File: src/rtl/vna_sweep_sequencer.sv
// VNA sweep sequencer: decodes UART command bytes into a path list and
// steps the RF switch through it, triggering the VNA and waiting for
// its acquisition-ready edge at every step.
//
// Handshakes: a command is a rising edge of the synchronised rx_new;
// rx_data is sampled in that strobe cycle (the UART holds it stable).
// Each step drives vna_trig high for TRIG_CYCLES. Completion is a rising
// edge of the synchronised acq_rdy, seen either during TRIG or WAIT_ACQ.
// A level that was already high before TRIG does not count.
module vna_sweep_sequencer #(
  parameter int SETTLE_CYCLES      = 50000,
  parameter int TRIG_CYCLES        = 50,
  parameter int ACQ_TIMEOUT_CYCLES = 50000000,
  parameter int LIST_DEPTH         = 8
) (
  input  logic       clk_50,
  input  logic       rst_n,
  input  logic [7:0] rx_data,
  input  logic       rx_new,
  input  logic       acq_rdy,
  output logic [2:0] sw_sel,
  output logic       vna_trig,
  output logic       busy,
  output logic       err,
  output logic [7:0] status,
  output logic [2:0] dbg_state
);

  localparam int IW = $clog2(LIST_DEPTH);
  localparam int CW = IW + 1;
  localparam logic [25:0]   SETTLE_LAST  = 26'(SETTLE_CYCLES - 1);
  localparam logic [25:0]   TRIG_LAST    = 26'(TRIG_CYCLES - 1);
  localparam logic [25:0]   TIMEOUT_LAST = 26'(ACQ_TIMEOUT_CYCLES - 1);
  localparam logic [CW-1:0] LIST_FULL    = CW'(LIST_DEPTH);

  localparam logic [2:0] OP_SET_PATH = 3'b001;
  localparam logic [2:0] OP_LOAD     = 3'b010;
  localparam logic [2:0] OP_CLEAR    = 3'b011;
  localparam logic [2:0] OP_RUN      = 3'b100;
  localparam logic [2:0] OP_STOP     = 3'b101;
  localparam logic [2:0] OP_CLR_ERR  = 3'b110;
  localparam logic [2:0] OP_ILLEGAL  = 3'b111;

  typedef enum logic [2:0] {
    IDLE     = 3'd0,
    SETTLE   = 3'd1,
    TRIG     = 3'd2,
    WAIT_ACQ = 3'd3,
    NEXT     = 3'd4
  } state_t;

  state_t          state_q, state_d;
  logic [2:0]      rx_sync_q, acq_sync_q;
  logic [25:0]     cnt_q, cnt_d;
  logic [2:0]      sw_sel_q, sw_sel_d;
  logic            trig_q, trig_d;
  logic            err_q, err_d;
  logic [CW-1:0]   count_q, count_d;
  logic [IW-1:0]   idx_q, idx_d, idx_inc;
  logic [3:0]      rep_q, rep_d;
  logic            stop_q, stop_d;
  logic            seen_q, seen_d;
  logic [2:0]      list_q [LIST_DEPTH];
  logic            list_we;
  logic            cmd_stb, acq_evt, is_busy, last_step;
  logic [2:0]      op;
  logic            unused_arg_bit;

  assign op             = rx_data[7:5];
  assign unused_arg_bit = rx_data[4];
  assign cmd_stb        = rx_sync_q[1] & ~rx_sync_q[2];
  assign acq_evt        = acq_sync_q[1] & ~acq_sync_q[2];
  assign is_busy        = (state_q != IDLE);
  assign idx_inc        = idx_q + 1'b1;
  assign last_step      = ({1'b0, idx_q} == (count_q - 1'b1));

  assign sw_sel    = sw_sel_q;
  assign vna_trig  = trig_q;
  assign busy      = is_busy;
  assign err       = err_q;
  assign status    = {is_busy, err_q, 3'(count_q), sw_sel_q};
  assign dbg_state = state_q;

  // Two-flop synchronisers plus one history flop for edge detection.
  always_ff @(posedge clk_50 or negedge rst_n) begin
    if (!rst_n) begin
      rx_sync_q  <= '0;
      acq_sync_q <= '0;
    end else begin
      rx_sync_q  <= {rx_sync_q[1:0], rx_new};
      acq_sync_q <= {acq_sync_q[1:0], acq_rdy};
    end
  end

  // Control state registers; reset drops vna_trig asynchronously.
  always_ff @(posedge clk_50 or negedge rst_n) begin
    if (!rst_n) begin
      state_q  <= IDLE;
      cnt_q    <= '0;
      sw_sel_q <= '0;
      trig_q   <= 1'b0;
      err_q    <= 1'b0;
      count_q  <= '0;
      idx_q    <= '0;
      rep_q    <= '0;
      stop_q   <= 1'b0;
      seen_q   <= 1'b0;
    end else begin
      state_q  <= state_d;
      cnt_q    <= cnt_d;
      sw_sel_q <= sw_sel_d;
      trig_q   <= trig_d;
      err_q    <= err_d;
      count_q  <= count_d;
      idx_q    <= idx_d;
      rep_q    <= rep_d;
      stop_q   <= stop_d;
      seen_q   <= seen_d;
    end
  end

  // Path list storage, appended by LOAD.
  always_ff @(posedge clk_50 or negedge rst_n) begin
    if (!rst_n) begin
      for (int i = 0; i < LIST_DEPTH; i++) list_q[i] <= '0;
    end else if (list_we) begin
      list_q[count_q[IW-1:0]] <= rx_data[2:0];
    end
  end

  // Command decode followed by sweep sequencing; the shared counter
  // restarts on every state change.
  always_comb begin
    state_d  = state_q;
    cnt_d    = (state_q == IDLE) ? '0 : cnt_q + 26'd1;
    sw_sel_d = sw_sel_q;
    trig_d   = trig_q;
    err_d    = err_q;
    count_d  = count_q;
    idx_d    = idx_q;
    rep_d    = rep_q;
    stop_d   = stop_q;
    seen_d   = seen_q;
    list_we  = 1'b0;

    if (cmd_stb) begin
      case (op)
        OP_SET_PATH: begin
          if (is_busy) err_d = 1'b1;
          else         sw_sel_d = rx_data[2:0];
        end
        OP_LOAD: begin
          if (is_busy || count_q == LIST_FULL) begin
            err_d = 1'b1;
          end else begin
            list_we = 1'b1;
            count_d = count_q + 1'b1;
          end
        end
        OP_CLEAR: begin
          if (is_busy) err_d = 1'b1;
          else         count_d = '0;
        end
        OP_RUN: begin
          if (is_busy || count_q == '0) begin
            err_d = 1'b1;
          end else begin
            rep_d    = rx_data[3:0];
            idx_d    = '0;
            stop_d   = 1'b0;
            state_d  = SETTLE;
            sw_sel_d = list_q[0];
          end
        end
        OP_STOP:    if (is_busy) stop_d = 1'b1;
        OP_CLR_ERR: err_d = 1'b0;
        OP_ILLEGAL: err_d = 1'b1;
        default: ;
      endcase
    end

    case (state_q)
      SETTLE: begin
        if (cnt_q == SETTLE_LAST) begin
          state_d = TRIG;
          trig_d  = 1'b1;
          seen_d  = 1'b0;
        end
      end
      TRIG: begin
        if (acq_evt) seen_d = 1'b1;
        if (cnt_q == TRIG_LAST) begin
          state_d = WAIT_ACQ;
          trig_d  = 1'b0;
        end
      end
      WAIT_ACQ: begin
        if (seen_q || acq_evt) begin
          state_d = NEXT;
        end else if (cnt_q == TIMEOUT_LAST) begin
          err_d   = 1'b1;
          stop_d  = 1'b0;
          state_d = IDLE;
        end
      end
      NEXT: begin
        if (stop_q) begin
          stop_d  = 1'b0;
          state_d = IDLE;
        end else if (last_step) begin
          idx_d = '0;
          if (rep_q == 4'd1) begin
            state_d = IDLE;
          end else begin
            if (rep_q > 4'd1) rep_d = rep_q - 4'd1;
            state_d  = SETTLE;
            sw_sel_d = list_q[0];
          end
        end else begin
          idx_d    = idx_inc;
          state_d  = SETTLE;
          sw_sel_d = list_q[idx_inc];
        end
      end
      default: ;
    endcase

    if (state_d != state_q) cnt_d = '0;
  end

endmodule

File: config.mk
export PLATFORM = asap7
export DESIGN_NAME = vna_sweep_sequencer
export DESIGN_NICKNAME = d
export VERILOG_FILES = /design/src/rtl/vna_sweep_sequencer.sv
export SDC_FILE = /design/constraint.sdc
export NUM_CORES = 1
export LEC_CHECK = 0
export BUFFER_PORTS_ARGS = -buffer_cell BUFx4_ASAP7_75t_R
export CAP_MARGIN = 20
export CORE_MARGIN = 1.2
export CORE_UTILIZATION = 50
export CORNER = TC
export CTS_CLUSTER_SIZE = 10
export DETAILED_ROUTE_END_ITERATION = 8
export PLACE_DENSITY_LB_ADDON = 0.15
export SLEW_MARGIN = 20
export SYNTH_ARGS = -nofsm -noshare
export SYNTH_HDL_FRONTEND = slang
export SYNTH_SLANG_ARGS = --single-unit
File: constraint.sdc
# times in ps, capacitances in fF
create_clock -name clk_50 -period 450 [get_ports clk_50]
set_input_delay 67.5 -clock clk_50 [delete_from_list [all_inputs] [get_ports clk_50]]
set_output_delay 67.5 -clock clk_50 [all_outputs]
set_load 0.5 [all_outputs]
==> results.toml, run 1 <==
[setup_path]
reg2reg_setup_slack_ps = 12
worstSetupEndpointType = "register"
path_cells = "XNOR2x2 > XNOR2x2 > AO21x1 > OA21x2 > AO21x1 > AND3x1 > BUFx3 > OA211x2"
r2r_start = "count_q[2]"
worst-path-buf-inv = 1
cpLargestDelayFamily = "compound AO/OA/AOI/OAI gates"
cp.arrival_ps = 484
crit_slowest_cell = "DFFASRHQNx1"
r2r.worst_path.cells = 8
cp_max_fo = 21
critPathKind = "register to register"
start_kind = "register"
worst-path-stages = 8
r2r-end = "cnt_q[6]"
slowest_delay_ps = 101
crit_required_ps = 497

[die]
ioPinCount = 29
die-area_um2 = 196.9
rows = 42
core_um2 = 131.0
initial_core_util_pct = 51.64
die_width_um = 14.03
die_y_um = 14.03

[clock_network]
clock_latency_ps = 65
tritoncts = "built"
clkTransAtPathRegs_ps = 26
h-tree-depth = 3
clk_root_buffer_cell = "BUFx4"
cts_made_buffers = 9
clock-sinks = 77
clk_path_buf_depth = 2
post-cts-setup-buffers = 0

[global_route]
overflow = 0
grt_pass1_vias = 4271
grt_max_degree = 78
grt_pass1_wl_mm = 2.098
grt.total_usage_pct = 8.239

[timing]
hold_viol = 0
drv_slew = 0
rsz0062_at_grt = "no"
slew_headroom_pct = 29.84
fin_tns_setup_ps = 0
fin_crit_sh_pct = 97.28
min_period_ps = 437.7
tightestPinTransition_ps = 224.5
holdWs_ps = 7.181
setup_viol = 0
skew_ps = 4.672
fmax_mhz = 2284

[routing]
vias = 4869
drt-wirelength-per-cell_um = 1.967
drc_errors = 0
dr_wl_m3_um = 608
wirelength_mm = 1.304
viasPerCell = 7.344
ant_nets = 0
firstDrtPassIters = 3
wl_m4_um = 138
route.layer.m2.wl_um = 540
drt_iter0_markers = 116

[status]
status = "complete, no violations"

[worst_hold_path]
hold_end = "rx_sync_q[0]"
worst_hold_startpoint = "rx_new"
hold_depth = 1
hold_path_class = "input pin to register"

[placed_design]
placed_cell_area_um2 = 74.56
port_buffers = 27
placed_cells = 646
hpwl_um = 912.2
routabilityCongestion = 0.5597

[yosys]
syn_area_um2 = 67.67
avgSynthCellArea_um2 = 0.1404
seq_area_frac_synth_pct = 43.14
ys_ff_latch = 77
ys_warn_count = 1
netlist_instances = 482
yosysUniqueCellTypes = 37

[cells_and_area]
fin_cells = 663
diodes = 0
fin_area_um2 = 76.55
fin_nets = 586
mostFrequentLayoutCells = "DFFASRHQNx1, TIEHIx1, NAND2x1, OA21x2, INVx1"
synthToLayoutAreaGrowth_pct = 13.12
layout-drive-gt1-share_pct = 30.05

[power_and_ir_drop]
ir_drop_mv = 1.738
p_leak_uw = 0.06634
powerDensity_nw_per_um2 = 3997
total_power_uw = 306.0

[run]
maxCapViolations = 0
[synth_stat cells, drive strengths merged]
library cell / instances / area share, %
NAND3: 5 / 1.2
AO22: 2 / 0.39
AND5: 5 / 0.86
XNOR2: 6 / 1.4
AOI22: 1 / 0.22
OA22: 2 / 0.43
NAND2: 43 / 5.6
DFFASRHQN: 77 / 43
AO32: 8 / 1.4
OA21: 42 / 6.3
XOR2: 9 / 2.1
OAI22: 1 / 0.22
OR3: 32 / 4.2
AND3: 19 / 2.5
AOI21: 6 / 1.0
AND4: 11 / 1.7
OA222: 1 / 0.26
AO221: 3 / 0.65
BUF: 34 / 3.8
AOI211: 1 / 0.26
OA211: 30 / 5.2
AO21: 29 / 3.7
OAI21: 20 / 3.4
OR2: 14 / 1.8
TIEHI: 1 / 0.065
NOR2: 18 / 2.4
OR5: 4 / 0.69
AND2: 13 / 1.7
INV: 40 / 2.6
OR4: 5 / 0.78
[kinds of logic after synthesis]
group | count (synthesis) | synth area share (%)
AND/OR/NAND/NOR | 169 | 23.25
XOR/XNOR | 15 | 3.577
other | 1 | 0.06464
AO/OA/AOI/OAI | 146 | 23.53
buffers and inverters | 74 | 6.443
flip-flops | 77 | 43.14
[where the power goes]
part,total [µW],internal [µW],switching [µW]
Sequential,147,145,2.05
Combinational,28.8,11.1,17.6
Clock,131,52.2,78.3
[worst reg2reg max path: cells and delay by family, from the launching register on]
kind / cells / stage delay, ps
AOI/OAI and AO/OA: 4 / 159
xor gates and xnor gates: 2 / 84
buffers and inverters: 1 / 35
DFF: 1 / 101
and+or+nand+nor: 1 / 40
[cell type report]
class	count	area, µm²
multi-input combinational	331	34.19
inverter	40	1.764
tie	77	3.368
tap	84	2.449
clock buffer	10	1.123
clock inverter	6	0.7436
timing repair buffer	38	3.718
fill	727	54.50
sequential	77	29.19
[routing by layer]
| layer | vias up | track usage [%] | part of all wire (%) |
|---|---|---|---|
| M6 | 0 | 0 | 0 |
| M2 | 2756 | 21.18 | 41 |
| M4 | 16 | 2.612 | 11 |
| M1 | 1805 | - | - |
| M3 | 292 | 15.07 | 47 |
| M7 | - | 0 | 0 |
| M5 | 0 | 1.629 | 1.3 |
[flip-flops by register name, indices dropped and copies added (netlist names)]
signal	cells
sw_sel	3
rx_sync_q	3
err	1
count_q	4
cnt_q	26
rep_q	4
acq_sync_q	3
vna_trig	1
stop_q	1
list_q	24
seen_q	1
dbg_state	3
idx_q	3
[worst max-delay path by stage]
stage / start / endpoint / slack (ps)
2_1_floorplan: cnt_q[0] / cnt_q[23] / 59
3_3_place_gp: count_q[2] / cnt_q[5] / 18
3_5_place_dp: count_q[0] / cnt_q[6] / 17
4_1_cts: count_q[0] / cnt_q[6] / 12
5_1_grt: count_q[2] / cnt_q[6] / 0.2
6_report: count_q[2] / cnt_q[6] / 12
[metrics by stage]
step / setup WS, ps / utilization, %
after floorplan: 59.33 / -
after global placement: 17.73 / 56.90
after detailed placement: 16.64 / 56.90
after CTS: 11.93 / 58.32
after global routing: 0.1826 / 58.41
final: 12.25 / 58.41
[timing repair]
action	4_1_cts	5_1_grt
setup endpoints to repair	0	13
resized for setup	0	0
hold buffers	0	0
Power figures use the tool's default switching activity.
==> run 2: changes to the inputs <==
==> constraint.sdc (replaced) <==
# times in ps, capacitances in fF
create_clock -name clk_50 -period 520 [get_ports clk_50]
set_input_delay 78 -clock clk_50 [delete_from_list [all_inputs] [get_ports clk_50]]
set_output_delay 78 -clock clk_50 [all_outputs]
set_load 0.5 [all_outputs]
==> run 2 against run 1 <==
Net effect:
- non-clock buffer count fell by 8
- flip-flop and latch count did not move
- critical path type unchanged
- largest cell class unchanged
- critical path depth fell by 1
- sequential share of layout area rose by 0.47 points
- hold slack improved by 10 ps
- combinational power fell by 13%
- design area fell by 1.2%
- largest power group unchanged
- fmax fell by 6.3%
==> results.toml, run 2 (synthesis results as in run 1) <==
[setup_path]
cp.arrival_ps = 514
start_kind = "register"
crit_slowest_cell = "DFFASRHQNx1"
slowest_delay_ps = 103
worstSetupEndpointType = "register"
cpLargestDelayFamily = "compound AO/OA/AOI/OAI gates"
crit_required_ps = 566
critPathKind = "register to register"
worst-path-buf-inv = 0
path_cells = "XNOR2x2 > XNOR2x2 > AO21x1 > OA21x2 > AO21x1 > AND3x1 > OA211x2"
cp_max_fo = 21

[routing]
ant_nets = 0
drt-wirelength-per-cell_um = 1.980
firstDrtPassIters = 4
wl_m4_um = 113
wirelength_mm = 1.295
vias = 4839
drc_errors = 0
drt_iter0_markers = 171
viasPerCell = 7.399
dr_wl_m3_um = 607
route.layer.m2.wl_um = 545

[global_route]
overflow = 0
grt_max_degree = 78
grt_pass1_vias = 4376
grt_pass1_wl_mm = 2.097
grt.total_usage_pct = 8.222

[placed_design]
routabilityCongestion = 0.5559
hpwl_um = 906.9
port_buffers = 27
placed_cell_area_um2 = 73.86

[power_and_ir_drop]
p_leak_uw = 0.06467
total_power_uw = 269.1
ir_drop_mv = 1.558
powerDensity_nw_per_um2 = 3560

[clock_network]
clock-sinks = 77
clock_latency_ps = 65
h-tree-depth = 3
tritoncts = "built"
clkTransAtPathRegs_ps = 26
cts_made_buffers = 9
cts_hold_buffers = 0
clk_root_buffer_cell = "BUFx4"
cts_resized = 0
post-cts-setup-buffers = 0
clk_path_buf_depth = 2

[die]
ioPinCount = 29
rows = 42
core_um2 = 131.0
die_width_um = 14.03
die_y_um = 14.03
die-area_um2 = 196.9
initial_core_util_pct = 51.64

[cells_and_area]
fin_area_um2 = 75.61
post-route-util_pct = 57.70
fin_nets = 577
fillers = 732
regMostFlops = "cnt_q"
synthToLayoutAreaGrowth_pct = 11.74
diodes = 0
layout-drive-gt1-share_pct = 29.12
top_regs = "cnt_q: 26 flops, list_q: 24 flops"
mostFrequentLayoutCells = "DFFASRHQNx1, TIEHIx1, NAND2x1, OA21x2, INVx1"
largest_register_ffs = 26

[timing]
slew_headroom_pct = 37.03
setup_viol = 0
skew_ps = 4.526
drv_slew = 0
rsz0062_at_grt = "no"
min_period_ps = 467.1
fin_crit_sh_pct = 89.83
holdWs_ps = 17.65
fmax_mhz = 2141
hold_viol = 0
tightestPinTransition_ps = 201.5
fin_tns_setup_ps = 0

[status]
status = "complete, no violations"

[run]
maxCapViolations = 0

[worst_hold_path]
hold_path_class = "input pin to register"
[run 2: path summary, 6_finish.rpt]
check | from | end | slack, ps | depth (start not counted)
min in group asynchronous | rst_n | seen_q | 39 | 1
max in group asynchronous | rst_n | list_q[6] | 422 | 1
worst max-delay path | count_q[2] | cnt_q[2] | 53 | 7
worst min-delay path | acq_rdy | acq_sync_q[0] | 18 | 1
worst max register to register | count_q[2] | cnt_q[2] | 53 | 7
worst min register to register | acq_sync_q[0] | acq_sync_q[1] | 47 | 1
[run 2: area by class of cell]
type                    count  area (µm²)  share of cell area, %
flip-flops and latches     77       29.19                  38.60
multi-input cells         330       34.07                  45.06
tie cells                  77       3.368                  4.454
inverters                  40       1.764                  2.333
clock inverters             4      0.3499                 0.4628
repair buffers             30       3.018                  3.992
clock buffers              12       1.400                  1.851
well taps                  84       2.449                  3.239
[run 2: per-layer routing]
metal / global-route usage [%] / up-vias / share of wire (%)
M7: 0 / - / 0
M6: 0 / 0 / 0
M5: 2.624 / 0 / 2.2
M4: 1.822 / 29 / 8.7
M3: 15.29 / 242 / 47
M2: 20.68 / 2784 / 42
M1: - / 1784 / -
[run 2: report_power, final]
group	leakage (µW)	total (µW)	internal [µW]	switching, µW
sequential	0.0133	127	125	1.80
combinational	0.0492	25.0	9.65	15.3
clock	0.00217	117	52.9	64.3
[run 2: per-stage QoR]
| stage | std cells | setup slack, ps |
|---|---|---|
| floorplan | 558 | 129.3 |
| global placement | 638 | 62.56 |
| detailed placement | 638 | 58.46 |
| CTS | 654 | 56.02 |
| global route | 654 | 41.48 |
| finish | 654 | 52.89 |
==> run 3: changes to the inputs <==
--- a/config.mk
+++ b/config.mk
@@ -7,11 +7,12 @@
 export LEC_CHECK = 0
 export BUFFER_PORTS_ARGS = -buffer_cell BUFx4_ASAP7_75t_R
 export CAP_MARGIN = 20
-export CORE_MARGIN = 1.2
-export CORE_UTILIZATION = 50
+export CORE_MARGIN = 2
+export CORE_UTILIZATION = 45
 export CORNER = TC
 export CTS_CLUSTER_SIZE = 10
 export DETAILED_ROUTE_END_ITERATION = 8
+export GPL_TIMING_DRIVEN = 0
 export PLACE_DENSITY_LB_ADDON = 0.15
 export SLEW_MARGIN = 20
 export SYNTH_ARGS = -nofsm -noshare
==> run 3 against run 2 <==
Net effect:
- fmax increased by 13%
- wire length increased by 4.6%
- non-clock buffer count increased by 26
- hold slack improved by 0.50 ps
- first-iteration DRC count decreased by 8.8%
- register-to-register slack improved by 52 ps
- total power increased by 5.3%
- global-route usage decreased by 1.9 points
- setup slack improved by 52 ps
- utilization decreased by 4.0 points
- cell count increased by 4.6%
- critical path type unchanged
- critical endpoint is now cnt_q[18]
- largest power group is now the clock network
==> results.toml, run 3 (synthesis results as in run 1) <==
[cells_and_area]
layout-drive-gt1-share_pct = 32.21
fin_area_um2 = 77.84
fin_nets = 603
mostFrequentLayoutCells = "DFFASRHQNx1, TIEHIx1, NAND2x1, OA21x2, INVx1"
regMostFlops = "cnt_q"
top_regs = "cnt_q: 26 flops, list_q: 24 flops"
diodes = 0
post-route-util_pct = 53.69
largest_register_ffs = 26
synthToLayoutAreaGrowth_pct = 15.04

[setup_path]
path_cells = "OR5x1 > OR5x1 > BUFx3 > OR3x1 > OR2x2 > OR3x1 > XOR2x2 > OA21x2"
worstSetupEndpointType = "register"
cp.arrival_ps = 462
crit_slowest_cell = "DFFASRHQNx1"
slowest_delay_ps = 82
worst-path-buf-inv = 1
cp_max_fo = 7
crit_required_ps = 567
start_kind = "register"
cpLargestDelayFamily = "simple AND/OR/NAND/NOR gates"
critPathKind = "register to register"

[power_and_ir_drop]
ir_drop_mv = 1.381
p_leak_uw = 0.06858
powerDensity_nw_per_um2 = 3641
total_power_uw = 283.4

[timing]
setup_viol = 0
skew_ps = 4.404
fin_crit_sh_pct = 79.84
hold_viol = 0
min_period_ps = 415.2
drv_slew = 0
holdWs_ps = 18.15
fmax_mhz = 2409
slew_headroom_pct = 35.14
fin_tns_setup_ps = 0
tightestPinTransition_ps = 207.5
rsz0062_at_grt = "no"

[routing]
wirelength_mm = 1.354
ant_nets = 0
drt-wirelength-per-cell_um = 1.980
firstDrtPassIters = 4
vias = 4934
viasPerCell = 7.213
drt_iter0_markers = 156
drc_errors = 0

[clock_network]
clk_root_buffer_cell = "BUFx4"
tritoncts = "built"
clkTransAtPathRegs_ps = 25
cts_made_buffers = 9
clk_path_buf_depth = 2
h-tree-depth = 3
clock-sinks = 77
cts_resized = 0
clock_latency_ps = 65
post-cts-setup-buffers = 0
cts_hold_buffers = 0

[status]
status = "complete, no violations"

[placed_design]
routabilityCongestion = 0.5564
hpwl_um = 973.3
port_buffers = 22
placed_cell_area_um2 = 75.80

[die]
core_um2 = 145.0
initial_core_util_pct = 46.67
die_width_um = 16.26
ioPinCount = 29
die-area_um2 = 264.5
rows = 44
die_y_um = 16.26

[global_route]
overflow = 0
grt_max_degree = 78
grt.total_usage_pct = 6.363
grt_pass1_vias = 4439
grt_pass1_wl_mm = 2.215

[run]
maxCapViolations = 0

[worst_hold_path]
hold_path_class = "input pin to register"
[run 3: report_power, final]
group / switching, µW / internal [µW] / leakage, µW
clock network: 59.9 / 70.6 / 0.00264
registers: 1.76 / 125 / 0.0133
logic: 15.8 / 10.1 / 0.0527
[run 3: worst paths after layout]
kind | start | endpoint | slack (ps) | cells past startpoint
max | cnt_q[0] | cnt_q[18] | 105 | 8
min | acq_rdy | acq_sync_q[0] | 18 | 1
max reg2reg | cnt_q[0] | cnt_q[18] | 105 | 8
min reg2reg | acq_sync_q[0] | acq_sync_q[1] | 46 | 1
max in group asynchronous | rst_n | list_q[3] | 422 | 1
min in group asynchronous | rst_n | acq_sync_q[2] | 36 | 1
[run 3: per-stage QoR]
step,cells,setup slack [ps]
global route,684,94.90
CTS,684,106.1
detailed placement,668,112.6
finish,684,104.8
floorplan,558,129.3
global placement,668,113.7
[run 3: worst reg2reg max path, delay by kind of cell, from the launching register on]
kind                      cells  stage delay, ps
DFF                           1              82
xor gates and xnor gates      1              36
and+or+nand+nor               5             232
AOI/OAI and AO/OA             1              22
buffers and inverters         1              27
[run 3: routing by layer]
metal	wire length [µm]	global-route usage, %
M2	593	16.11
M3	636	11.91
M4	102	1.529
M5	21	1.440
M6	0	0
M7	0	0
[run 3: layout make-up]
type / instances / area, µm²
tap: 88 / 2.566
clock buffer: 15 / 1.954
multi-input combinational: 330 / 34.07
timing repair buffer: 22 / 2.245
buffer: 34 / 2.595
fill: 814 / 67.14
inverter: 40 / 1.764
tie: 77 / 3.368
clock inverter: 1 / 0.08748
sequential: 77 / 29.19
